===== src/rtl/if_stage_pkg.sv =====
// Shared definitions for the instruction-fetch stage: bus widths, FSM encodings
// and the ICACHE_EN-dependent cache geometry, plus PC helper functions.
package if_stage_pkg;

  localparam int INST_ADDR_W = 32;
  localparam int INST_DATA_W = 32;
  localparam int PC_WORD_W   = INST_ADDR_W - 2;

  localparam logic [1:0] ST_IDLE     = 2'd0;
  localparam logic [1:0] ST_WAIT_MEM = 2'd1;
  localparam logic [1:0] ST_DISCARD  = 2'd2;

`ifdef ICACHE_EN
  localparam int ICACHE_IDX_W = 6;
  localparam int ICACHE_TAG_W = PC_WORD_W - ICACHE_IDX_W;
  localparam int ICACHE_DEPTH = 64;
`endif

  // Word-align a redirect target; the two low bits are never honoured.
  function automatic logic [INST_ADDR_W-1:0] pc_align(input logic [INST_ADDR_W-1:0] addr);
    pc_align = {addr[INST_ADDR_W-1:2], 2'b00};
  endfunction

  function automatic logic [INST_ADDR_W-1:0] pc_next(input logic [INST_ADDR_W-1:0] pc);
    pc_next = pc + 32'd4;
  endfunction

endpackage


===== src/rtl/if_stage_icache.sv =====
// Direct-mapped instruction cache, one word per line; only built with ICACHE_EN.
// Lookup is combinational on a word address, fills are written on the clock edge.
`ifdef ICACHE_EN
module icache
  import if_stage_pkg::*;
(
  input  logic                   i_clk,
  input  logic                   i_rst_n,
  input  logic [PC_WORD_W-1:0]   i_lookup_addr,
  output logic                   o_hit,
  output logic [INST_DATA_W-1:0] o_word,
  input  logic                   i_fill_en,
  input  logic [PC_WORD_W-1:0]   i_fill_addr,
  input  logic [INST_DATA_W-1:0] i_fill_data
);

  logic [ICACHE_DEPTH-1:0] r_valid;
  logic [ICACHE_TAG_W-1:0] r_tag  [ICACHE_DEPTH];
  logic [INST_DATA_W-1:0]  r_data [ICACHE_DEPTH];

  logic [ICACHE_IDX_W-1:0] w_lookup_idx;
  logic [ICACHE_TAG_W-1:0] w_lookup_tag;
  logic [ICACHE_IDX_W-1:0] w_fill_idx;

  assign w_lookup_idx = i_lookup_addr[ICACHE_IDX_W-1:0];
  assign w_lookup_tag = i_lookup_addr[PC_WORD_W-1:ICACHE_IDX_W];
  assign w_fill_idx   = i_fill_addr[ICACHE_IDX_W-1:0];

  // Only the valid bits need clearing; tag/data are qualified by them.
  always_ff @(posedge i_clk) begin
    if (!i_rst_n) begin
      r_valid <= {ICACHE_DEPTH{1'b0}};
    end else if (i_fill_en) begin
      r_valid[w_fill_idx] <= 1'b1;
    end else begin
      r_valid <= r_valid;
    end
  end

  always_ff @(posedge i_clk) begin
    if (i_fill_en) begin
      r_tag[w_fill_idx]  <= i_fill_addr[PC_WORD_W-1:ICACHE_IDX_W];
      r_data[w_fill_idx] <= i_fill_data;
    end
  end

  assign o_hit  = r_valid[w_lookup_idx] && (r_tag[w_lookup_idx] == w_lookup_tag);
  assign o_word = r_data[w_lookup_idx];

endmodule
`endif


===== src/rtl/if_stage.sv =====
// Instruction-fetch stage: PC sequencing, one-entry output slot and memory
// request FSM (IDLE/WAIT_MEM/DISCARD). Optional cache enabled by ICACHE_EN.
module if_stage
  import if_stage_pkg::*;
(
  input  logic                   clk_in,
  input  logic                   rst_in,
  input  logic                   rdy_in,
  input  logic                   stall_in,
  input  logic                   jump_flag,
  input  logic [INST_ADDR_W-1:0] jump_target,
  output logic                   fetch_req,
  output logic [INST_ADDR_W-1:0] fetch_addr,
  input  logic                   fetch_done,
  input  logic [INST_DATA_W-1:0] fetch_data,
  output logic [INST_ADDR_W-1:0] pc_out,
  output logic [INST_DATA_W-1:0] instr_out,
  output logic                   instr_valid
);

  logic [1:0]             r_state;
  logic [INST_ADDR_W-1:0] r_pc;
  logic                   r_fetch_req;
  logic [INST_ADDR_W-1:0] r_fetch_addr;
  logic [INST_ADDR_W-1:0] r_pc_out;
  logic [INST_DATA_W-1:0] r_instr_out;
  logic                   r_instr_valid;

  logic                   w_slot_free;
  logic                   w_hit;
  logic [INST_DATA_W-1:0] w_hit_word;

  // Slot can take a new word when empty or drained this edge (rdy_in gated in the FSM).
  assign w_slot_free = !r_instr_valid || !stall_in;

`ifdef ICACHE_EN
  logic w_fill_en;

  assign w_fill_en = rst_in && rdy_in && fetch_done && (r_state != ST_IDLE);

  icache u_icache (
    .i_clk         (clk_in),
    .i_rst_n       (rst_in),
    .i_lookup_addr (r_pc[INST_ADDR_W-1:2]),
    .o_hit         (w_hit),
    .o_word        (w_hit_word),
    .i_fill_en     (w_fill_en),
    .i_fill_addr   (r_fetch_addr[INST_ADDR_W-1:2]),
    .i_fill_data   (fetch_data)
  );
`else
  assign w_hit      = 1'b0;
  assign w_hit_word = {INST_DATA_W{1'b0}};
`endif

  // Fetch FSM; a redirect wins over everything except reset and a low rdy_in.
  always_ff @(posedge clk_in) begin
    if (!rst_in) begin
      r_state       <= ST_IDLE;
      r_pc          <= {INST_ADDR_W{1'b0}};
      r_fetch_req   <= 1'b0;
      r_fetch_addr  <= {INST_ADDR_W{1'b0}};
      r_pc_out      <= {INST_ADDR_W{1'b0}};
      r_instr_out   <= {INST_DATA_W{1'b0}};
      r_instr_valid <= 1'b0;
    end else if (rdy_in) begin
      case (r_state)
        ST_IDLE: begin
          if (jump_flag) begin
            r_pc          <= pc_align(jump_target);
            r_instr_valid <= 1'b0;
          end else if (w_slot_free) begin
            if (w_hit) begin
              r_pc_out      <= r_pc;
              r_instr_out   <= w_hit_word;
              r_instr_valid <= 1'b1;
              r_pc          <= pc_next(r_pc);
            end else begin
              r_fetch_req   <= 1'b1;
              r_fetch_addr  <= r_pc;
              r_instr_valid <= 1'b0;
              r_state       <= ST_WAIT_MEM;
            end
          end
        end
        ST_WAIT_MEM: begin
          if (fetch_done) begin
            r_fetch_req <= 1'b0;
            r_state     <= ST_IDLE;
            if (jump_flag) begin
              r_pc          <= pc_align(jump_target);
              r_instr_valid <= 1'b0;
            end else begin
              r_pc_out      <= r_fetch_addr;
              r_instr_out   <= fetch_data;
              r_instr_valid <= 1'b1;
              r_pc          <= pc_next(r_fetch_addr);
            end
          end else if (jump_flag) begin
            // The memory cannot abort, so keep requesting and drop the reply later.
            r_pc          <= pc_align(jump_target);
            r_instr_valid <= 1'b0;
            r_state       <= ST_DISCARD;
          end
        end
        ST_DISCARD: begin
          if (fetch_done) begin
            r_fetch_req <= 1'b0;
            r_state     <= ST_IDLE;
          end
          if (jump_flag) begin
            r_pc <= pc_align(jump_target);
          end
        end
        default: begin
          r_state       <= ST_IDLE;
          r_fetch_req   <= 1'b0;
          r_instr_valid <= 1'b0;
        end
      endcase
    end
  end

  assign fetch_req   = r_fetch_req;
  assign fetch_addr  = r_fetch_addr;
  assign pc_out      = r_pc_out;
  assign instr_out   = r_instr_out;
  assign instr_valid = r_instr_valid;

endmodule


===== config.mk =====
export PLATFORM = asap7
export DESIGN_NAME = if_stage
export DESIGN_NICKNAME = d
export VERILOG_FILES = /design/src/rtl/if_stage_pkg.sv /design/src/rtl/if_stage_icache.sv /design/src/rtl/if_stage.sv
export SDC_FILE = /design/constraint.sdc
export NUM_CORES = 1
export LEC_CHECK = 0
export BUFFER_PORTS_ARGS = -buffer_cell BUFx4_ASAP7_75t_R
export CAP_MARGIN = 5
export CORE_ASPECT_RATIO = 1.4
export CORE_MARGIN = 2.5
export CORE_UTILIZATION = 42
export CORNER = TC
export CTS_CLUSTER_DIAMETER = 30
export DETAILED_ROUTE_END_ITERATION = 12
export GPL_ROUTABILITY_DRIVEN = 0
export MAX_ROUTING_LAYER = M5
export PLACE_DENSITY_LB_ADDON = 0.25
export SLEW_MARGIN = 40
export SYNTH_ARGS = -nofsm -noshare
export SYNTH_HDL_FRONTEND = slang
export SYNTH_SLANG_ARGS = --single-unit

===== constraint.sdc =====
# times in ps, capacitances in fF
create_clock -name clk_in -period 450 [get_ports clk_in]
set_clock_uncertainty 5 [all_clocks]
set_input_delay 0 -clock clk_in [delete_from_list [all_inputs] [get_ports clk_in]]
set_output_delay 0 -clock clk_in [all_outputs]
set_load 1 [all_outputs]

==> flow_summary.json, run 1 <==
{
  "ys_types": 33,
  "arrival_ps": 446,
  "io-pin-count": 168,
  "hold_viol_final": 0,
  "reg2reg_slack_ps": 70,
  "synth-compound-area-share_pct": 33.5,
  "netlist_area_um2": 94.1,
  "wl_per_cell_um": 2.26,
  "floorplan.rows": 64,
  "grt_pass1_wl_mm": 4.22,
  "r2r_start": "r_state[1]$_SDFFE_PN0P_",
  "synth_warnings": 1,
  "design.core.area_um2": 217,
  "syn_nets": 823,
  "synthSimpleGateAreaFrac_pct": 12.8,
  "power_density_nw_per_um2": 6910,
  "grt_pass1_vias": 7820,
  "root_buffer": "BUFx4",
  "h-tree-depth": 4,
  "worstHoldStart": "jump_target[25]",
  "dr_wl_m3_mm": 1.34,
  "status": "finished clean",
  "setup_violations": 0,
  "tritoncts": "built",
  "nets": 1170,
  "antenna_cells": 0,
  "synth_xor_area_share_pct": 1.02,
  "holdCritPathClass": "in -> reg",
  "start_util_pct": 43.3,
  "yosysTopAreaCellShare_pct": 40.9,
  "period_share_pct": 84.5,
  "port_buffers": 165,
  "drive_gt1_share_pct": 53.2,
  "first_pass_iters": 3,
  "drt-initial-drc-count": 258,
  "vdd.ir_drop.worst_mv": 2.89,
  "whs_path_depth": 7,
  "dr_wl_m4_um": 304,
  "final-max-slew-violation-count": 0,
  "endpoint_kind": "flop",
  "synth_comb_area_leader": "compound AO/OA/AOI/OAI gates",
  "rsz0062_at_grt": "false",
  "worstSetupPathType": "reg -> reg",
  "synthToLayoutAreaGrowth_pct": 40.7,
  "clock_sinks": 132,
  "max_freq_mhz": 2630,
  "worstMarginPinSlew_ps": 194,
  "grt_use_total_pct": 10.7,
  "grt_overflow": 0,
  "syn_area_per_cell_um2": 0.125,
  "routed_via_density": 6.80,
  "clk_latency_ps": 85,
  "netlist_instances": 753,
  "crit_required_ps": 515,
  "whs_ps": 3.25,
  "grt_max_degree": 83,
  "netlist_top_cells_area": "DFFHQNx1 (41%), OA211x2 (14%), AO21x1 (8.4%)",
  "m2_length_mm": 1.07,
  "min_to": "r_pc[25]$_SDFFE_PN0P_",
  "dr_total_vias": 8428,
  "yosysSeqAreaShare_pct": 40.9,
  "slew_headroom_pct": 39.4,
  "cp-start-kind": "flop",
  "timing.final.crit_period_ps": 380,
  "cts_buffer_depth": 2,
  "synth_fa_ha_area_share_pct": 0,
  "ys_ff_latch": 132,
  "cp_max_fo": 28,
  "die-width_um": 17.7,
  "n_fill_cell": 1117,
  "dieArea_um2": 401,
  "ant_nets": 0,
  "yosys.area.top_type": "DFFHQNx1",
  "dp.final_hpwl_mm": 1.83,
  "maxCapViolCount": 0,
  "wl_mm": 2.81,
  "r2r-end": "r_pc[2]$_SDFFE_PN0P_",
  "drc": 0,
  "leakagePower_nw": 136,
  "cts_resized": 0,
  "setup_tns_ps": 0,
  "clkTransAtPathRegs_ps": 15,
  "cts_buffers": 17,
  "r2r_cells": 9,
  "die-height_um": 22.7
}
[kinds of logic after synthesis]
| kind of cell | Yosys count |
|---|---|
| DFF | 132 |
| and+or+nand+nor | 126 |
| AOI/OAI and AO/OA | 285 |
| buffers and inverters | 204 |
| xor gates and xnor gates | 6 |
[through the flow]
step | area [um^2] | total power, W | util (%) | std cells | setup slack, ps
after detailed placement | 111 | 0.000505 | 51.0 | 991 | 104
after CTS | 131 | 0.000917 | 60.5 | 1227 | 80.3
after floorplan | 94.1 | 0.000466 | - | 753 | 119
after global routing | 132 | 0.000938 | 60.9 | 1240 | 61.0
final | 132 | 0.000916 | 60.9 | 1240 | 69.6
after global placement | 111 | 0.000505 | 51.0 | 991 | 103
[timing repair]
action	4_1_cts	5_1_grt
endpoints found under the hold margin	66	13
setup buffers	0	0
hold buffers	205	13
[final cells by class]
type / instances / area [um^2] / share of cell area [%]
multi-input combinational: 417 / 44.6 / 33.7
sequential: 132 / 38.5 / 29.1
clock inverter: 3 / 0.248 / 0.187
tap: 128 / 3.73 / 2.82
inverter: 136 / 5.95 / 4.49
timing repair buffer: 396 / 34.0 / 25.7
clock buffer: 28 / 5.45 / 4.12
[power breakdown]
group          internal, W  switching, W  leakage, nW  total (W)
Clock             0.000250      0.000141         8.35   0.000391
Sequential        0.000368     0.0000132         29.3   0.000381
Combinational    0.0000834     0.0000595         98.7   0.000143
[synthesized netlist by cell type]
cell type / number
INVx1: 136
DFFHQNx1: 132
OA211x2: 112
AO21x1: 90
BUFx2: 64
NAND2x1: 41
AO32x1: 23
OA21x2: 23
OR3x1: 21
AND3x1: 11
OR4x1: 11
OAI21x1: 10
AND2x2: 8
AOI21x1: 8
OR5x1: 8
NOR3x1: 7
OR2x2: 7
NOR2x1: 6
OA31x2: 5
XNOR2x2: 5
AOI221x1: 4
AND4x1: 3
AO221x1: 3
AO22x1: 2
AOI211x1: 2
BUFx3: 2
BUFx6f: 2
OR4x2: 2
AND5x1: 1
AO31x2: 1
OA22x2: 1
OAI22x1: 1
XOR2x2: 1
[routing by layer]
layer	part of all wire (%)	track usage, %
M5	3.5	2.14
M4	11	3.78
M2	38	17.8
M3	48	16.4
M6	0	-
M7	0	-
[registers in the layout, indices dropped and copies added (netlist names)]
signal	count
r_state	2
fetch_addr	32
fetch_req	1
pc_out	32
instr_out	32
r_pc	32
instr_valid	1
[how the worst max path moves through the flow]
stage          depth (start not counted)                     to                       start
3_3_place_gp                           5  r_pc[28]$_SDFFE_PN0P_  fetch_addr[2]$_SDFFE_PN0P_
5_1_grt                                9   r_pc[2]$_SDFFE_PN0P_     r_state[1]$_SDFFE_PN0P_
3_5_place_dp                           5  r_pc[28]$_SDFFE_PN0P_  fetch_addr[2]$_SDFFE_PN0P_
6_report                               9   r_pc[2]$_SDFFE_PN0P_     r_state[1]$_SDFFE_PN0P_
2_1_floorplan                          7  r_pc[28]$_SDFFE_PN0P_  fetch_addr[2]$_SDFFE_PN0P_
4_1_cts                                9   r_pc[2]$_SDFFE_PN0P_     r_state[1]$_SDFFE_PN0P_
[cell usage in the layout (no fill, tap or decap), drive strengths merged, types with 2 or more instances in the layout]
cell type and count:
AND4 3, NOR3 7, OR2 7, AOI221 4
OR3 21, OA31 5, AOI21 8, OA21 23
OR5 8, AOI211 2, AO22 2, AO21 90
AND3 11, OAI21 10, AND2 8, XNOR2 5
AO32 23, NAND2 41, OA211 112, INV 139
DFFHQN 132, BUF 424, OR4 13, NOR2 6
AO221 3
[critical path, cell delays in order (launching register included)]
cell and delay [ps]:
DFFHQNx1 48, BUFx3 31, INVx1 23, OR3x1 33, AO21x1 52, BUFx3 62
AO221x1 37, BUFx2 18, AND3x1 24, BUFx2 20
(Power assumes the default switching activity.)
==> run 2, diff against run 1 <==
--- a/config.mk
+++ b/config.mk
@@ -5,6 +5,7 @@
 export SDC_FILE = /design/constraint.sdc
 export NUM_CORES = 1
 export LEC_CHECK = 0
+export ABC_AREA = 1
 export BUFFER_PORTS_ARGS = -buffer_cell BUFx4_ASAP7_75t_R
 export CAP_MARGIN = 5
 export CORE_ASPECT_RATIO = 1.4
==> constraint.sdc (replaced) <==
# times in ps, capacitances in fF
create_clock -name clk_in -period 390 [get_ports clk_in]
set_clock_uncertainty 5 [all_clocks]
set_input_delay 0 -clock clk_in [delete_from_list [all_inputs] [get_ports clk_in]]
set_output_delay 0 -clock clk_in [all_outputs]
set_load 1 [all_outputs]
==> flow_summary.json, run 2 <==
{
  "status": "finished clean",
  "dp.final_hpwl_mm": 1.96,
  "holdCritPathClass": "in -> reg",
  "maxCapViolCount": 0,
  "vdd.ir_drop.worst_mv": 3.23,
  "yosysSeqAreaShare_pct": 39.0,
  "first_pass_iters": 3,
  "routed_via_density": 6.21,
  "cts_buffers": 17,
  "floorplan.rows": 66,
  "layout_commonest_cell": "BUFx2",
  "netlist_area_um2": 98.8,
  "drt-initial-drc-count": 81,
  "tritoncts": "built",
  "drive_gt1_share_pct": 55.1,
  "final-max-slew-violation-count": 0,
  "multi_input_area_um2": 50.1,
  "cp_max_fo": 16,
  "port_buffers": 165,
  "io-pin-count": 168,
  "start_util_pct": 43.0,
  "setup_violations": 0,
  "worstSetupPathType": "reg -> reg",
  "syn_nets": 873,
  "synth_xor_area_share_pct": 0.812,
  "r2r-end": "r_pc[7]$_SDFFE_PN0P_",
  "wl_per_cell_um": 2.06,
  "grt_use_total_pct": 10.4,
  "antenna_cells": 0,
  "root_buffer": "BUFx4",
  "wl_mm": 2.75,
  "ys_types": 29,
  "die-width_um": 18.0,
  "h-tree-depth": 4,
  "ys.flop_type": "DFFHQNx1",
  "postSynth.asyncResetShare_pct": 0,
  "clk_latency_ps": 85,
  "grt_max_degree": 44,
  "clkTransAtPathRegs_ps": 16,
  "dr_total_vias": 8293,
  "yosysTopAreaCellShare_pct": 39.0,
  "final_cell_mix": "BUFx2 (239), BUFx4 (166), OA21x2 (160)",
  "dp_slack_ps": 80.0,
  "endpoint_kind": "flop",
  "dp.cells": 1068,
  "netlist_top_cells_area": "DFFHQNx1 (39%), OA21x2 (17%), AOI21x1 (6.5%)",
  "crit_slowest_cell": "DFFHQNx1",
  "crit_required_ps": 463,
  "dieArea_um2": 416,
  "r2r_start": "r_state[1]$_SDFFE_PN0P_",
  "r2r_cells": 10,
  "synth_top_cells_by_count": "OA21x2 (160), DFFHQNx1 (132), INVx1 (127)",
  "synthSimpleGateAreaFrac_pct": 15.9,
  "crit_path_end": "r_pc[7]$_SDFFE_PN0P_",
  "synth_comb_area_leader": "compound AO/OA/AOI/OAI gates",
  "ys_ff_latch": 132,
  "reg2reg_slack_ps": 56,
  "yosys.area.top_type": "DFFHQNx1",
  "setup_tns_ps": 0,
  "power_density_nw_per_um2": 7730,
  "whs_ps": 4.94,
  "timing.final.crit_period_ps": 334,
  "startpoint": "r_state[1]$_SDFFE_PN0P_",
  "slew_headroom_pct": 64.3,
  "setup_slack_ps": 56.5,
  "syn_area_per_cell_um2": 0.123,
  "crit_buf_inv": 4,
  "max_freq_mhz": 3000,
  "grt_pass1_wl_mm": 4.21,
  "cpPeakStageDelay_ps": 79,
  "synth-compound-area-share_pct": 34.0,
  "postCtsSetupRepairBufs": 0,
  "regArea_um2": 38.5,
  "period_share_pct": 85.5,
  "synthToLayoutAreaGrowth_pct": 42.3,
  "hold_viol_final": 0,
  "drc": 0,
  "clock_sinks": 132,
  "nets": 1261,
  "cp_top_family": "buffers and inverters",
  "cp-start-kind": "flop",
  "utilization_pct": 61.1,
  "die-height_um": 23.1,
  "design.core.area_um2": 230,
  "arrival_ps": 406,
  "cts_buffer_depth": 2,
  "grt_overflow": 0,
  "synth_warnings": 1,
  "netlist_instances": 803,
  "rsz0062_at_grt": "false",
  "worstMarginPinSlew_ps": 114,
  "final_cells": 1336,
  "critical_path_depth": 10,
  "ant_nets": 0,
  "crit_chain": "INVx2 > NOR2x1 > AND3x1 > BUFx3 > OAI21x1 > AO21x1 > OAI21x1 > BUFx2 > AOI21x1 > BUFx2",
  "grt_pass1_vias": 7879,
  "leakagePower_nw": 146,
  "n_fill_cell": 1232,
  "synth_fa_ha_area_share_pct": 0,
  "synth_most_common_cell": "OA21x2"
}
run 2: power by group:
part	internal (W)	leakage, nW	total, W	switching [W]
sequential	0.000429	29.3	0.000449	0.0000196
combinational	0.000105	108	0.000187	0.0000812
clock	0.000287	8.30	0.000451	0.000164
total	0.000821	146	0.00109	0.000265
run 2: kinds of logic after synthesis:
family / after synthesis
flip-flops: 132
XOR/XNOR: 5
buffers and inverters: 184
AND/OR/NAND/NOR: 166
AO/OA/AOI/OAI: 316
run 2: stage by stage:
step | total power [W] | instance area, um^2
after floorplan | 0.000558 | 98.8
after global placement | 0.000607 | 117
after detailed placement | 0.000611 | 118
after CTS | 0.00109 | 139
after global routing | 0.00111 | 141
final | 0.00109 | 141
run 2: worst min-delay path by stage:
stage                                            end  cells past startpoint            from  slack, ps
after floorplan                 r_pc[7]$_SDFFE_PN0P_                      2  jump_target[7]          3
after global placement          r_pc[7]$_SDFFE_PN0P_                      3  jump_target[7]         30
after detailed placement   instr_out[5]$_SDFFE_PN0P_                      2   fetch_data[5]         30
after CTS                 instr_out[22]$_SDFFE_PN0P_                      5  fetch_data[22]        -10
after global routing            r_pc[3]$_SDFFE_PN0P_                      5  jump_target[3]        0.4
final                           r_pc[4]$_SDFFE_PN0P_                      5  jump_target[4]          5
run 2: worst reg2reg max path, stage by stage (launching register included):
cell,delay (ps)
DFFHQNx1,79
INVx2,17
NOR2x1,31
AND3x1,40
BUFx3,42
OAI21x1,25
AO21x1,27
OAI21x1,9
BUFx2,23
AOI21x1,9
BUFx2,20
run 2: final cells by class:
type | instances | area share, %
clock buffers | 28 | 3.86
well taps | 132 | 2.74
repair buffers | 421 | 26.0
inverters | 132 | 4.18
clock inverters | 4 | 0.207
flip-flops and latches | 132 | 27.4
multi-input cells | 487 | 35.6
run 2: what timing repair did:
action | CTS | global route
resized for setup | 0 | 0
hold buffers | 221 | 15
endpoints found under the hold margin | 78 | 15
run 2: per-layer routing:
metal | vias to the layer above | track usage (%) | wire, um
M1 | 3388 | - | -
M2 | 4420 | 16.4 | 1030
M3 | 396 | 17.0 | 1380
M4 | 89 | 2.92 | 242
M5 | 0 | 2.12 | 95
M6 | 0 | - | 0
M7 | - | - | 0
==> run 3, diff against run 2 <==
==> constraint.sdc (replaced) <==
# times in ps, capacitances in fF
create_clock -name clk_in -period 390 [get_ports clk_in]
set_clock_uncertainty 5 [all_clocks]
set_input_delay 19.5 -clock clk_in [delete_from_list [all_inputs] [get_ports clk_in]]
set_output_delay 19.5 -clock clk_in [all_outputs]
set_load 1 [all_outputs]
==> flow_summary.json, run 3 (synthesis results as in run 2) <==
{
  "status": "finished clean",
  "clock_sinks": 132,
  "vdd.ir_drop.worst_mv": 3.02,
  "timing.final.crit_period_ps": 342,
  "root_buffer": "BUFx4",
  "antenna_cells": 0,
  "p_total_w": 0.00111,
  "grt_overflow": 0,
  "io-pin-count": 168,
  "tritoncts": "built",
  "drc": 0,
  "hold_viol_final": 0,
  "worstMarginPinSlew_ps": 166,
  "rsz0062_at_grt": "false",
  "wl_mm": 2.65,
  "whs_ps": 4.00,
  "max_freq_mhz": 2930,
  "dr_wl_m3_mm": 1.33,
  "power_density_nw_per_um2": 8300,
  "routed_via_density": 6.36,
  "floorplan.rows": 66,
  "crit_required_ps": 463,
  "drt-initial-drc-count": 159,
  "design.core.area_um2": 230,
  "cts_buffers": 17,
  "dr_total_vias": 7932,
  "clk_latency_ps": 85,
  "worstSetupPathType": "reg -> reg",
  "grt_max_degree": 50,
  "cts_buffer_depth": 2,
  "dp.final_hpwl_mm": 1.91,
  "layout_commonest_cell": "BUFx4",
  "grt_use_total_pct": 10.0,
  "leakagePower_nw": 139,
  "h-tree-depth": 4,
  "synthToLayoutAreaGrowth_pct": 35.7,
  "clkTransAtPathRegs_ps": 16,
  "maxCapViolCount": 0,
  "period_share_pct": 87.6,
  "drive_gt1_share_pct": 51.6,
  "final-max-slew-violation-count": 0,
  "final_cell_mix": "BUFx4 (166), OA21x2 (160), BUFx2 (153)",
  "grt_pass1_wl_mm": 4.06,
  "dr_wl_m4_um": 217,
  "nets": 1173,
  "die-width_um": 18.0,
  "die-height_um": 23.1,
  "setup_tns_ps": 0,
  "wl_per_cell_um": 2.13,
  "endpoint_kind": "flop",
  "dieArea_um2": 416,
  "start_util_pct": 43.0,
  "ant_nets": 0,
  "first_pass_iters": 4,
  "cp_max_fo": 43,
  "slew_headroom_pct": 48.2,
  "grt_pass1_vias": 7469,
  "setup_violations": 0,
  "port_buffers": 165,
  "holdCritPathClass": "in -> reg",
  "cp-start-kind": "flop",
  "postCtsSetupRepairBufs": 0,
  "arrival_ps": 414,
  "m2_length_mm": 1.01
}
## run 3: changes by cell type in the layout (fill, tap and decap cells not counted), moves of 2 or more
cell	before	now
BUFx2	239	153
BUFx10	19	21
BUFx12f	2	0
BUFx3	14	16
BUFx6f	3	1
INVx3	4	2
## run 3: layer usage
metal  up-vias  GRT usage, %  part of all wire [%]
M1        3212             -                     -
M2        4279          16.3                    38
M3         346          16.0                    50
M4          95          2.82                   8.2
M5           0          2.29                   3.8
M6           0             -                     0
M7           -             -                     0
## run 3: through the flow
stage	instances	worst slack, ps	util (%)	cell area [um^2]
2_1_floorplan	803	115	-	98.8
5_1_grt	1248	39.5	58.3	134
4_1_cts	1246	57.3	58.2	134
6_report	1248	48.3	58.3	134
3_5_place_dp	1065	78.3	50.7	117
3_3_place_gp	1065	80.1	50.7	117
## run 3: critical path, stage by stage (launching register included)
cell      delay [ps]
DFFHQNx1          65
INVx2             24
AND3x4            37
AND3x2            52
INVx2             14
BUFx3             48
OA21x2            45
BUFx2             19
## run 3: area by class of cell
| cell class | count | area (um^2) |
|---|---|---|
| clock inverters | 1 | 0.0729 |
| inverters | 132 | 5.89 |
| clock buffers | 31 | 6.31 |
| fillers | 1221 | 95.9 |
| flip-flops and latches | 132 | 38.5 |
| repair buffers | 333 | 29.4 |
| well taps | 132 | 3.85 |
| multi-input cells | 487 | 50.1 |
## run 3: what timing repair did
item | 4_1_cts | 5_1_grt
hold buffers | 149 | 2
resized for setup | 0 | 0
hold endpoints to repair | 61 | 2
## run 3: path summary, 6_finish.rpt
path	startpoint	to	slack, ps	cells after the start
hold reg to reg	r_pc[16]$_SDFFE_PN0P_	r_pc[16]$_SDFFE_PN0P_	56	1
hold / removal	rdy_in	r_state[1]$_SDFFE_PN0P_	4	5
setup / recovery	r_state[0]$_SDFFE_PN0P_	instr_out[23]$_SDFFE_PN0P_	48	7
setup reg to reg	r_state[0]$_SDFFE_PN0P_	instr_out[23]$_SDFFE_PN0P_	48	7
## run 3: report_power, final
group | total, W | switching (W) | internal, W
registers | 0.000449 | 0.0000194 | 0.000429
logic | 0.000168 | 0.0000766 | 0.0000911
clock network | 0.000496 | 0.000163 | 0.000333
